`src/rtl/brpred_pkg.sv`:
```
// Shared types and index/tag helpers for the gshare/BTB branch predictor.
// The helpers also serve the pipeline fields that carry history down to EX.
package brpred_pkg;

  // Fields are sized for the widest legal configuration; unused upper tag bits stay zero.
  typedef struct packed {
    logic        valid;
    logic [31:0] tag;
    logic [31:0] target;
  } btb_entry_t;

  // Weakly-not-taken reset value of a width-bit saturating counter.
  function automatic int unsigned cnt_init(input int unsigned width);
    return (32'd1 << (width - 1)) - 32'd1;
  endfunction

  // PHT/BTB index: halfword pc bits, optionally hashed with history, masked to nbits.
  function automatic logic [31:0] pc_index(input logic [31:0] pc, input logic [31:0] hist,
                                           input int unsigned nbits, input bit gshare);
    logic [31:0] mask;
    mask = (32'd1 << nbits) - 32'd1;
    return ((pc >> 1) ^ (gshare ? hist : 32'd0)) & mask;
  endfunction

  // BTB tag: the tbits pc bits sitting directly above the index bits (tbits < 32).
  function automatic logic [31:0] pc_tag(input logic [31:0] pc, input int unsigned nbits,
                                         input int unsigned tbits);
    logic [31:0] mask;
    mask = (32'd1 << tbits) - 32'd1;
    return (pc >> (nbits + 1)) & mask;
  endfunction

endpackage

```
`src/rtl/brpred_sat_cnt_table.sv`:
```
// 2^N x CNT_WIDTH saturating counter table: one async read port, one update port.
module brpred_sat_cnt_table
  import brpred_pkg::*;
#(
  parameter int unsigned NUM_INDEX_BIT = 4,
  parameter int unsigned CNT_WIDTH     = 2
) (
  input  logic                     clk,
  input  logic                     rst_n,
  input  logic [NUM_INDEX_BIT-1:0] rd_idx,
  output logic [CNT_WIDTH-1:0]     rd_cnt,
  input  logic                     upd_en,
  input  logic [NUM_INDEX_BIT-1:0] upd_idx,
  input  logic                     upd_taken
);

  localparam int unsigned          DEPTH = 1 << NUM_INDEX_BIT;
  localparam logic [CNT_WIDTH-1:0] INIT  = CNT_WIDTH'(cnt_init(CNT_WIDTH));
  localparam logic [CNT_WIDTH:0]   MAXV  = {1'b0, {CNT_WIDTH{1'b1}}};

  logic [CNT_WIDTH-1:0] cnt [DEPTH];
  logic [CNT_WIDTH:0]   cur;

  assign rd_cnt = cnt[rd_idx];
  assign cur    = {1'b0, cnt[upd_idx]};

  always_ff @(posedge clk or negedge rst_n) begin
    if (!rst_n) begin
      for (int unsigned i = 0; i < DEPTH; i++) cnt[i] <= INIT;
    end else if (upd_en) begin
      if (upd_taken && (cur < MAXV))
        cnt[upd_idx] <= cnt[upd_idx] + 1'b1;
      else if (!upd_taken && (cur != '0))
        cnt[upd_idx] <= cnt[upd_idx] - 1'b1;
    end
  end

endmodule

```
`src/rtl/brpred_gshare_btb.sv`:
```
// IF-stage branch predictor: PHT (local or gshare indexed), tagged BTB and a
// speculative global history register repaired from EX on a mispredict.
module brpred_gshare_btb
  import brpred_pkg::*;
#(
  parameter int unsigned NUM_INDEX_BIT = 4,
  parameter int unsigned CNT_WIDTH     = 2,
  parameter int unsigned HIST_LEN      = 4,
  parameter int unsigned TAG_WIDTH     = 8,
  parameter bit          GSHARE        = 1'b1
) (
  input  logic                clk,
  input  logic                rst_n,
  input  logic                stall_i,
  input  logic [31:0]         lkp_pc_i,
  input  logic                lkp_branch_i,
  output logic                pred_taken_o,
  output logic [31:0]         pred_target_o,
  output logic                btb_hit_o,
  output logic [HIST_LEN-1:0] lkp_hist_o,
  input  logic                upd_valid_i,
  input  logic [31:0]         upd_pc_i,
  input  logic [HIST_LEN-1:0] upd_hist_i,
  input  logic                upd_taken_i,
  input  logic [31:0]         upd_target_i,
  input  logic                upd_miss_i
);

  localparam int unsigned DEPTH = 1 << NUM_INDEX_BIT;

  logic [HIST_LEN-1:0]      ghr;
  logic [31:0]              lkp_idx_full, lkp_pidx_full, upd_idx_full, upd_pidx_full;
  logic [31:0]              lkp_tag, upd_tag;
  logic [NUM_INDEX_BIT-1:0] lkp_idx, lkp_pidx, upd_idx, upd_pidx;
  logic [CNT_WIDTH-1:0]     lkp_cnt;
  btb_entry_t               btb [DEPTH];
  btb_entry_t               lkp_ent;
  logic                     unused_bits;

  assign lkp_idx_full  = pc_index(lkp_pc_i, 32'(ghr), NUM_INDEX_BIT, GSHARE);
  assign lkp_pidx_full = pc_index(lkp_pc_i, 32'd0, NUM_INDEX_BIT, 1'b0);
  assign upd_idx_full  = pc_index(upd_pc_i, 32'(upd_hist_i), NUM_INDEX_BIT, GSHARE);
  assign upd_pidx_full = pc_index(upd_pc_i, 32'd0, NUM_INDEX_BIT, 1'b0);
  assign lkp_tag       = pc_tag(lkp_pc_i, NUM_INDEX_BIT, TAG_WIDTH);
  assign upd_tag       = pc_tag(upd_pc_i, NUM_INDEX_BIT, TAG_WIDTH);

  assign lkp_idx  = lkp_idx_full[NUM_INDEX_BIT-1:0];
  assign lkp_pidx = lkp_pidx_full[NUM_INDEX_BIT-1:0];
  assign upd_idx  = upd_idx_full[NUM_INDEX_BIT-1:0];
  assign upd_pidx = upd_pidx_full[NUM_INDEX_BIT-1:0];

  assign unused_bits = ^{lkp_idx_full[31:NUM_INDEX_BIT], lkp_pidx_full[31:NUM_INDEX_BIT],
                         upd_idx_full[31:NUM_INDEX_BIT], upd_pidx_full[31:NUM_INDEX_BIT]};

  brpred_sat_cnt_table #(
    .NUM_INDEX_BIT (NUM_INDEX_BIT),
    .CNT_WIDTH     (CNT_WIDTH)
  ) u_pht (
    .clk       (clk),
    .rst_n     (rst_n),
    .rd_idx    (lkp_idx),
    .rd_cnt    (lkp_cnt),
    .upd_en    (upd_valid_i & ~stall_i),
    .upd_idx   (upd_idx),
    .upd_taken (upd_taken_i)
  );

  // The BTB always uses the pc-only index so a target survives history changes.
  assign lkp_ent       = btb[lkp_pidx];
  assign btb_hit_o     = lkp_ent.valid && (lkp_ent.tag == lkp_tag);
  assign pred_taken_o  = lkp_branch_i & btb_hit_o & lkp_cnt[CNT_WIDTH-1];
  assign pred_target_o = btb_hit_o ? lkp_ent.target : '0;
  assign lkp_hist_o    = ghr;

  always_ff @(posedge clk or negedge rst_n) begin
    if (!rst_n) begin
      for (int unsigned i = 0; i < DEPTH; i++) btb[i] <= '0;
    end else if (upd_valid_i && upd_taken_i && !stall_i) begin
      btb[upd_pidx] <= '{valid: 1'b1, tag: upd_tag, target: upd_target_i};
    end
  end

  // Truncating cast keeps the newest HIST_LEN bits, which also covers HIST_LEN=1.
  always_ff @(posedge clk or negedge rst_n) begin
    if (!rst_n) begin
      ghr <= '0;
    end else if (!stall_i) begin
      if (upd_valid_i && upd_miss_i)
        ghr <= HIST_LEN'({upd_hist_i, upd_taken_i});
      else if (lkp_branch_i)
        ghr <= HIST_LEN'({ghr, pred_taken_o});
    end
  end

endmodule

```
`config.mk`:
```
export PLATFORM = asap7
export DESIGN_NAME = brpred_gshare_btb
export DESIGN_NICKNAME = d
export VERILOG_FILES = /design/src/rtl/brpred_pkg.sv /design/src/rtl/brpred_sat_cnt_table.sv /design/src/rtl/brpred_gshare_btb.sv
export SDC_FILE = /design/constraint.sdc
export NUM_CORES = 1
export LEC_CHECK = 0
export BUFFER_PORTS_ARGS = -buffer_cell BUFx2_ASAP7_75t_R
export CORE_UTILIZATION = 45
export CORNER = BC
export DETAILED_ROUTE_END_ITERATION = 8
export GPL_ROUTABILITY_DRIVEN = 1
export PLACE_DENSITY = 0.66
export REMOVE_ABC_BUFFERS = 1
export SYNTH_ARGS = -nofsm -noshare
export SYNTH_HDL_FRONTEND = slang
export SYNTH_HIERARCHICAL = 1
export SYNTH_MINIMUM_KEEP_SIZE = 0
export SYNTH_SLANG_ARGS = --single-unit
```
`constraint.sdc`:
```
# times in ps, capacitances in fF
create_clock -name clk -period 340 [get_ports clk]
set_input_delay 51 -clock clk [delete_from_list [all_inputs] [get_ports clk]]
set_output_delay 51 -clock clk [all_outputs]
set_load 3 [all_outputs]
```
==> results of run 1 <==
## through the flow
stage / TNS [ps] / total power, mW / hold WS (ps) / cell area [sq um]
floorplan: -10839 / 6.24 / 25.2 / 546
global placement: -908 / 6.71 / 37.9 / 585
detailed placement: -918 / 6.73 / 38.2 / 585
CTS: -2067 / 9.05 / 0.0334 / 605
global route: -2110 / 9.31 / 0.0828 / 606
finish: -1698 / 9.05 / 6.21 / 606
## critical path: cells and delay by family (launching register included)
kind / cells / cell delay (ps)
AO/OA/AOI/OAI: 2 / 45
AND/OR/NAND/NOR: 6 / 132
buffers and inverters: 2 / 31
flip-flops: 1 / 48
## state kept, by name (all words and copies together), names as in the netlist
signal      cells
u_pht/cnt      32
lkp_hist_o      4
btb           656
## where the power goes
group,leakage [nW],total [mW],switching (mW),internal (mW)
clock network,15.2,2.34,1.10,1.24
registers,85.9,4.30,0.545,3.76
logic,210,2.41,1.11,1.31
total,311,9.05,2.75,6.30
## placed cells by master, fill, tap and decap left out, drive strengths merged, types with 8 or more instances in the layout
cell type and instances:
AOI22 16, AND3 95, AO21 682, INV 386
AOI21 13, NAND2 359, DFFASRHQN 692, BUF 393
AO32 20, NOR2 651, TIEHI 692, AND4 8
OA21 44, OR4 14, OR3 153, AND2 60
OAI21 15, OA211 338
## metal layers
| metal | up-vias | global-route usage [%] | share of wire, % | routed length, um |
|---|---|---|---|---|
| M1 | 13700 | - | - | - |
| M2 | 21900 | 28.1 | 38 | 4820 |
| M3 | 2449 | 22.1 | 49 | 6100 |
| M4 | 172 | 1.85 | 11 | 1430 |
| M5 | 0 | 1.70 | 1.8 | 228 |
| M6 | 0 | 0 | 0 | 0 |
| M7 | - | 0 | 0 | 0 |
## path summary, 6_finish.rpt
path                             startpoint                 to  slack [ps]  cells after the start
setup / recovery                    btb[38]  pred_target_o[28]         -56                     10
setup reg to reg              u_pht/cnt[23]      u_pht/cnt[19]          82                      8
max in group asynchronous             rst_n           btb[996]         200                      4
min in group asynchronous             rst_n            btb[90]          27                      3
hold / removal             upd_target_i[16]           btb[861]           6                      2
hold reg to reg                u_pht/cnt[5]       u_pht/cnt[5]          38                      1
## layout make-up
cell class	count	area, sq um	share of cell area [%]
inverter	381	16.7	2.76
clock inverter	6	0.787	0.130
tie	692	30.3	5.00
clock buffer	59	15.0	2.48
multi-input combinational	2515	237	39.1
tap	321	9.36	1.54
sequential	692	262	43.3
timing repair buffer	334	34.7	5.72
## what timing repair did
item / in CTS / in global routing
endpoints found under the hold margin: 188 / 1
endpoints found under the setup margin: 34 / 34
hold buffers: 30 / 1
pin swaps: 7 / 5
gates resized for setup: 60 / 0
setup buffers: 5 / 3
gates cloned: 2 / 1
==> impl_results.md, run 1 <==
* Largest net degree at the start of global routing at 99
* GPL Wtd Cong at 0.568
* # fillers at 6186
* DR vias at 38300
* Root Driver: BUFx8
* CP peak stage delay at 48 ps
* First-pass DRT Iterations at 4
* Max Cap Viol at 0
* GRT Overall Usage at 11.0%
* Syn Area/Cell at 0.138 sq um
* Final Hold Viols at 0
* Die Area at 1350 sq um
* CTS clk-pin slew, worst paths at 16 ps
* HP Class: in2reg
* Startpoint types: flop
* Setup CP Type: reg2out
* Initial Utilization at 45.2%
* Final setup fails at 34
* I/O pin total at 145
* WL/cell at 2.52 um
* CP max stage cell: DFFASRHQNx1
* Fmax achieved at 2530 MHz
* Core box area at 1200 sq um
* Site Rows at 128
* Antenna diode count at 0
* Final period util at 116%
* Drt drc at 0
* Failing checks: setup timing
* Vias/cell at 7.66
* CP Data Arrival Time at 345 ps
* Chip width at 36.7 um
* Period minus WS final at 396 ps
* Final Skew at 4.61 ps
* IO buf count at 104
* Share of cells above drive strength 1 at 18.7%
* DP HPWL at 7910 um
* Worst setup margin at -55.7 ps
* DIE HEIGHT at 36.7 um
* Power Dens Cells at 14900 nW/um^2
* Worst skew pair latency at 75 ps
* Fin nets at 4762
* Num CTS Buffers at 39
* Normalized max-slew margin at 37.9%
* Layout Utilization at 50.7%
* RSZ-0062 raised after global routing: yes
* First-pass GRT wire length at 18900 um
* Area Overhead vs Synth at 12.0%
* Mapped Cells at 3928
* TritonCTS clock tree: done
* Maximum vdd drop at 5.87 mV
* Drt total wl at 12600 um
* Global route overflow at 0
* Max Root-Sink Buffers at 3
* Worst path cell trace: NAND2x1 -> OA211x2 -> OR3x1 -> NAND3x1 -> AND5x1 -> AND4x1 -> AND3x4 -> BUFx12f -> OA21x2 -> BUFx6f
* Placed cell count at 4894
* Worst slack, placed at -31.4 ps
* Synth warn at 33
* Vias in the first global route at 33100
* Least-Margin Pin Slew at 199 ps
* Finished Layout Cells at 5000
* Status: complete, but fails checks
* Synthesized area at 541 sq um
* Slew Viols, Final at 0
* Data required time of the critical path at 289 ps
* H-tree depth at 2
* Critical Path End Type: output pin
* Sink Count at 692
* Max FO, Critical Path at 7
* Routed Antenna Nets at 0
* Starting DRT DRC Count at 970
* Leakage at 311 nW
No activity file was read; power rests on OpenSTA's default activity.
==> run 2, diff against run 1 <==
--- a/config.mk
+++ b/config.mk
@@ -6,11 +6,11 @@
 export NUM_CORES = 1
 export LEC_CHECK = 0
 export BUFFER_PORTS_ARGS = -buffer_cell BUFx2_ASAP7_75t_R
-export CORE_UTILIZATION = 45
+export CORE_UTILIZATION = 50
 export CORNER = BC
 export DETAILED_ROUTE_END_ITERATION = 8
 export GPL_ROUTABILITY_DRIVEN = 1
-export PLACE_DENSITY = 0.66
+export PLACE_DENSITY = 0.71
 export REMOVE_ABC_BUFFERS = 1
 export SYNTH_ARGS = -nofsm -noshare
 export SYNTH_HDL_FRONTEND = slang
==> run 2 against run 1 <==
  * The run ends with slew limit, setup timing unresolved
  * Clock skew grew 1.3 ps
  * Clock power about the same
  * Critical path depth decreased by 1
  * Sequential power about the same
  * Final cell count decreased by 1.2%
  * Hold slack lost 3.1 ps
==> impl_results.md, run 2 (synthesis results as in run 1) <==
* M2 wire length at 4460 um (was 4820 um)
* Area Overhead vs Synth at 11.0% (was 12.0%)
* Fin Hold WS at 3.12 ps (was 6.21 ps)
* Finished Layout Cells at 4940 (was 5000)
* Layout Utilization at 56.0% (was 50.7%)
* Maximum vdd drop at 8.96 mV (was 5.87 mV)
* Routed Antenna Nets at 0 (unchanged)
* H-tree depth at 2 (unchanged)
* Vias in the first global route at 32600 (was 33100)
* Critical Path End Type: output pin (unchanged)
* Final setup fails at 34 (unchanged)
* WL/cell at 2.47 um (was 2.52 um)
* Global route overflow at 0 (unchanged)
* Fin nets at 4714 (was 4762)
* RSZ-0062 raised after global routing: yes (unchanged)
* Worst slack, placed at -34.8 ps (was -31.4 ps)
* Worst path cell trace: BUFx8 -> BUFx6f -> BUFx6f -> BUFx3 -> OA211x2 -> OR3x1 -> AND3x1 -> OA21x2 -> BUFx6f (was NAND2x1 -> OA211x2 -> OR3x1 -> NAND3x1 -> AND5x1 -> AND4x1 -> AND3x4 -> BUFx12f -> OA21x2 -> BUFx6f)
* Max Root-Sink Buffers at 3 (unchanged)
* CP Data Arrival Time at 387 ps (was 345 ps)
* # fillers at 5576 (was 6186)
* Biggest register: btb (unchanged)
* Worst setup margin at -98.3 ps (was -55.7 ps)
* Core box area at 1070 sq um (was 1200 sq um)
* Max Cap Viol at 0 (unchanged)
* Initial Utilization at 50.4% (was 45.2%)
* GPL Wtd Cong at 0.560 (was 0.568)
* IO buf count at 104 (unchanged)
* Slew Viols, Final at 8 (was 0)
* Failing checks: slew limit, setup timing (was setup timing)
* TritonCTS clock tree: done (unchanged)
* Fmax achieved at 2280 MHz (was 2530 MHz)
* Wire length on M3 at 6030 um (was 6100 um)
* Least-Margin Pin Slew at 322 ps (was 199 ps)
* First-pass DRT Iterations at 4 (unchanged)
* DP HPWL at 7650 um (was 7910 um)
* Antenna diode count at 0 (unchanged)
* Most frequent cells in the layout: 692 x DFFASRHQNx1, 692 x TIEHIx1, 682 x AO21x1, 651 x NOR2x1, 378 x INVx1 (unchanged)
* Final Skew at 5.92 ps (was 4.61 ps)
* Final period util at 129% (was 116%)
* Max FFs per register at 656 (unchanged)
* Drt drc at 0 (unchanged)
* First-pass GRT wire length at 18500 um (was 18900 um)
* Share of cells above drive strength 1 at 18.0% (was 18.7%)
* M4 Routed Length at 1500 um (was 1430 um)
* Starting DRT DRC Count at 1212 (was 970)
* Normalized max-slew margin at -0.522% (was 37.9%)
* Worst skew pair latency at 76 ps (was 75 ps)
* CP most frequent cell: BUFx6f
* Die Area at 1220 sq um (was 1350 sq um)
* HP Class: in2reg (unchanged)
* Sink Count at 692 (unchanged)
* DR vias at 38200 (was 38300)
* Max FO, Critical Path at 69 (was 7)
* Status: complete, but fails checks (unchanged)
* Startpoint types: primary input (was flop)
* Final Hold Viols at 0 (unchanged)
* GRT Overall Usage at 11.7% (was 11.0%)
* Chip width at 34.9 um (was 36.7 um)
* Placed cell count at 4850 (was 4894)
* CTS clk-pin slew, worst paths at 19 ps (was 16 ps)
* Num CTS Buffers at 38 (was 39)
* Leakage at 306 nW (was 311 nW)
* Sum Neg Setup Slack at -1882 ps (was -1698 ps)
* Drt total wl at 12200 um (was 12600 um)
* Data required time of the critical path at 289 ps (about the same)
* Power Dens Cells at 15100 nW/um^2 (was 14900 nW/um^2)
* I/O pin total at 145 (unchanged)
* Vias/cell at 7.73 (was 7.66)
* Site Rows at 121 (was 128)
* DIE HEIGHT at 34.9 um (was 36.7 um)
* Setup CP Type: in2out (was reg2out)
* Root Driver: BUFx8 (unchanged)
* Period minus WS final at 438 ps (was 396 ps)
* CP max stage cell: BUFx3 (was DFFASRHQNx1)
* CP peak stage delay at 60 ps (was 48 ps)
* Largest net degree at the start of global routing at 101 (was 99)
[run 2: cell count changes in the layout (fill, tap and decap cells not counted), moves of 2 or more]
cell	before	now
BUFx2	112	92
BUFx3	129	111
BUFx6f	92	84
INVx5	0	4
BUFx12f	2	0
BUFx24	3	1
INVx3	5	7
[run 2: stage by stage]
step           instance area, sq um  total power, mW
2_1_floorplan                   546             6.24
3_5_place_dp                    581             6.70
4_1_cts                         600             9.05
6_report                        601             9.06
3_3_place_gp                    581             6.68
5_1_grt                         601             9.30
[run 2: path summary, 6_finish.rpt]
| kind | startpoint | to | slack [ps] | cells past startpoint |
|---|---|---|---|---|
| min in group asynchronous | rst_n | btb[593] | 8 | 3 |
| min | upd_target_i[30] | btb[420] | 3 | 2 |
| max reg2reg | u_pht/cnt[19] | u_pht/cnt[3] | 77 | 8 |
| max in group asynchronous | rst_n | btb[922] | 240 | 3 |
| min reg2reg | u_pht/cnt[7] | u_pht/cnt[7] | 39 | 1 |
| max | lkp_pc_i[1] | pred_target_o[25] | -98 | 9 |
[run 2: final cells by class]
cell class	instances	area, sq um	area share (%)
clock buffers	56	14.9	2.48
clock inverters	14	1.66	0.277
inverters	381	16.7	2.78
multi-input cells	2514	237	39.4
flip-flops and latches	692	262	43.7
well taps	303	8.84	1.47
tie cells	692	30.3	5.04
repair buffers	288	29.3	4.89
[run 2: power breakdown]
part | internal [mW] | switching [mW] | total (mW)
combinational | 1.28 | 1.10 | 2.38
sequential | 3.76 | 0.543 | 4.30
clock | 1.25 | 1.12 | 2.37
[run 2: routing by layer]
metal  track usage (%)  part of all wire, %
M6                   0                    0
M4                2.01                   12
M5                1.63                  1.8
M3                24.0                   49
M7                   0                    0
M2                30.0                   37
[run 2: timing repair]
action | 4_1_cts | 5_1_grt
hold buffers | 14 | 0
cloned | 1 | 0
setup buffers | 3 | 3
gates resized for setup | 55 | 1
pin swaps | 8 | 2
endpoints found under the hold margin | 52 | 0
endpoints found under the setup margin | 34 | 34
[run 2: critical path: cells and delay by family]
kind	cells	cell delay, ps
buffers and inverters	5	135
AND/OR/NAND/NOR	2	39
AO/OA/AOI/OAI	2	50
==> run 3, diff against run 2 <==
--- a/config.mk
+++ b/config.mk
@@ -5,6 +5,7 @@
 export SDC_FILE = /design/constraint.sdc
 export NUM_CORES = 1
 export LEC_CHECK = 0
+export ABC_AREA = 1
 export BUFFER_PORTS_ARGS = -buffer_cell BUFx2_ASAP7_75t_R
 export CORE_UTILIZATION = 50
 export CORNER = BC
==> run 3 against run 2 <==
  * The run ends with setup timing unresolved
  * Synthesized cell count fell by 1.1%
  * Final cell count rose by 0.51%
  * Routed wire length rose by 1.4%
  * Via count rose by 0.43%
==> impl_results.md, run 3 <==
* Global route overflow at 0 (unchanged)
* Commonest non-fill, non-tap cell in the layout: AO21x1
* Synthesized area at 552 sq um (was 541 sq um)
* FF-to-FF path depth at 15 (was 8)
* Core box area at 1090 sq um (was 1070 sq um)
* DP HPWL at 7880 um (was 7650 um)
* Site Rows at 122 (was 121)
* CP Data Arrival Time at 324 ps (was 387 ps)
* TritonCTS clock tree: done (unchanged)
* Layout Utilization at 56.5% (was 56.0%)
* Drt drc at 0 (unchanged)
* Drt total wl at 12400 um (was 12200 um)
* RSZ-0062 raised after global routing: yes (unchanged)
* IO buf count at 104 (unchanged)
* Startpoint types: flop (was primary input)
* Period minus WS final at 375 ps (was 438 ps)
* Vias/cell at 7.72 (was 7.73)
* Leakage at 327 nW (was 306 nW)
* Worst skew pair latency at 79 ps (was 76 ps)
* Maximum vdd drop at 5.91 mV (was 8.96 mV)
* Area Overhead vs Synth at 11.9% (was 11.0%)
* Routed Antenna Nets at 0 (unchanged)
* Final Skew at 7.86 ps (was 5.92 ps)
* Setup CP Type: reg2out (was in2out)
* Critical Path End Type: output pin (unchanged)
* Final Hold Viols at 0 (unchanged)
* Status: complete, but fails checks (unchanged)
* Mapped Cells at 3885 (was 3928)
* Fin nets at 4737 (was 4714)
* Max FO, Critical Path at 8 (was 69)
* Chip width at 35.2 um (was 34.9 um)
* WL/cell at 2.49 um (was 2.47 um)
* Largest net degree at the start of global routing at 82 (was 101)
* Normalized max-slew margin at 36.6% (was -0.522%)
* GRT Overall Usage at 11.9% (was 11.7%)
* Die Area at 1240 sq um (was 1220 sq um)
* Root Driver: BUFx8 (unchanged)
* Share of cells above drive strength 1 at 23.9% (was 18.0%)
* Vias in the first global route at 33800 (was 32600)
* Antenna diode count at 0 (unchanged)
* First-pass GRT wire length at 18900 um (was 18500 um)
* Initial Utilization at 50.5% (was 50.4%)
* First-pass DRT Iterations at 4 (unchanged)
* Fmax achieved at 2660 MHz (was 2280 MHz)
* GPL Wtd Cong at 0.565 (was 0.560)
* DR vias at 38300 (was 38200)
* Synth warn at 33 (unchanged)
* Starting DRT DRC Count at 727 (was 1212)
* Biggest register: btb (unchanged)
* Max FFs per register at 656 (unchanged)
* DIE HEIGHT at 35.2 um (was 34.9 um)
* Data required time of the critical path at 289 ps (about the same)
* Max Root-Sink Buffers at 3 (unchanged)
* Num CTS Buffers at 38 (unchanged)
* Most frequent cells in the layout: 744 x AO21x1, 725 x NAND2x1, 692 x DFFASRHQNx1, 692 x TIEHIx1, 601 x OA21x2 (was 692 x DFFASRHQNx1, 692 x TIEHIx1, 682 x AO21x1, 651 x NOR2x1, 378 x INVx1)
* Sink Count at 692 (unchanged)
* Final period util at 110% (was 129%)
* Syn Area/Cell at 0.142 sq um (was 0.138 sq um)
* Worst setup margin at -35.3 ps (was -98.3 ps)
* H-tree depth at 2 (unchanged)
* Final setup fails at 34 (unchanged)
* CTS clk-pin slew, worst paths at 17 ps (was 19 ps)
* HP Class: in2reg (unchanged)
* # fillers at 5714 (was 5576)
* Failing checks: setup timing (was slew limit, setup timing)
* Fin Hold WS at 5.45 ps (was 3.12 ps)
* Power, Total at 7.85 mW (was 9.06 mW)
* Least-Margin Pin Slew at 203 ps (was 322 ps)
* Slew Viols, Final at 0 (was 8)
* Max Cap Viol at 0 (unchanged)
* I/O pin total at 145 (unchanged)
* Power Dens Cells at 12700 nW/um^2 (was 15100 nW/um^2)
* Hold path depth at 2 (unchanged)
==> run 3: per-layer routing <==
layer | track usage, % | vias up | routed length, um
M1 | - | 13600 | -
M2 | 30.2 | 22100 | 4570
M3 | 24.7 | 2490 | 6190
M4 | 2.00 | 156 | 1420
M5 | 1.37 | 0 | 187
M6 | 0 | 0 | 0
M7 | 0 | - | 0
==> run 3: cell type report <==
class / instances / area, sq um / share of cell area (%)
Tie cell: 692 / 30.3 / 4.90
Clock inverter: 16 / 1.85 / 0.300
Inverter: 209 / 9.40 / 1.52
Timing Repair Buffer: 345 / 36.1 / 5.85
Clock buffer: 53 / 14.0 / 2.27
Tap cell: 306 / 8.92 / 1.45
Sequential cell: 692 / 262 / 42.5
Multi-Input combinational cell: 2652 / 255 / 41.2
==> run 3: final timing paths <==
check | from | to | slack, ps
worst max-delay path | btb[685] | pred_target_o[1] | -35
worst min-delay path | upd_target_i[12] | btb[792] | 5
worst max register to register | btb[687] | lkp_hist_o[0] | 70
worst min register to register | btb[324] | btb[324] | 38
max in group asynchronous | rst_n | btb[988] | 207
min in group asynchronous | rst_n | btb[295] | 11
==> run 3: what timing repair did <==
| action | 4_1_cts | 5_1_grt |
|---|---|---|
| pin swaps | 6 | 13 |
| setup buffers | 3 | 7 |
| cloned | 0 | 1 |
| resized for setup | 60 | 23 |
| hold buffers | 32 | 0 |
| endpoints found under the setup margin | 34 | 34 |
| hold endpoints to repair | 264 | 0 |
==> run 3: report_power, final <==
group / internal [mW] / switching (mW)
Combinational: 0.951 / 0.959
Clock: 1.18 / 1.13
Sequential: 3.31 / 0.316
Total: 5.44 / 2.40
==> run 3: through the flow <==
stage                     cell area, sq um  setup TNS (ps)  std cells  setup WS (ps)
after floorplan                        555          -13818       4245           -138
after global placement                 596            -475       4854          -19.7
final                                  617            -968       4965          -35.3
after CTS                              616            -943       4958          -36.8
after detailed placement               596            -486       4854          -21.1
after global routing                   617           -1487       4965          -48.4
==> run 3: critical path, cell delays in order (launching register included) <==
cell,delay [ps]
DFFASRHQNx1,46
AND2x2,21
INVx1,8
AOI21x1,9
NAND2x1,10
AOI21x1,10
OAI21x1,13
NAND2x1,10
NAND3x1,23
NOR3x2,25
BUFx6f,21
OA21x2,22
BUFx6f,13
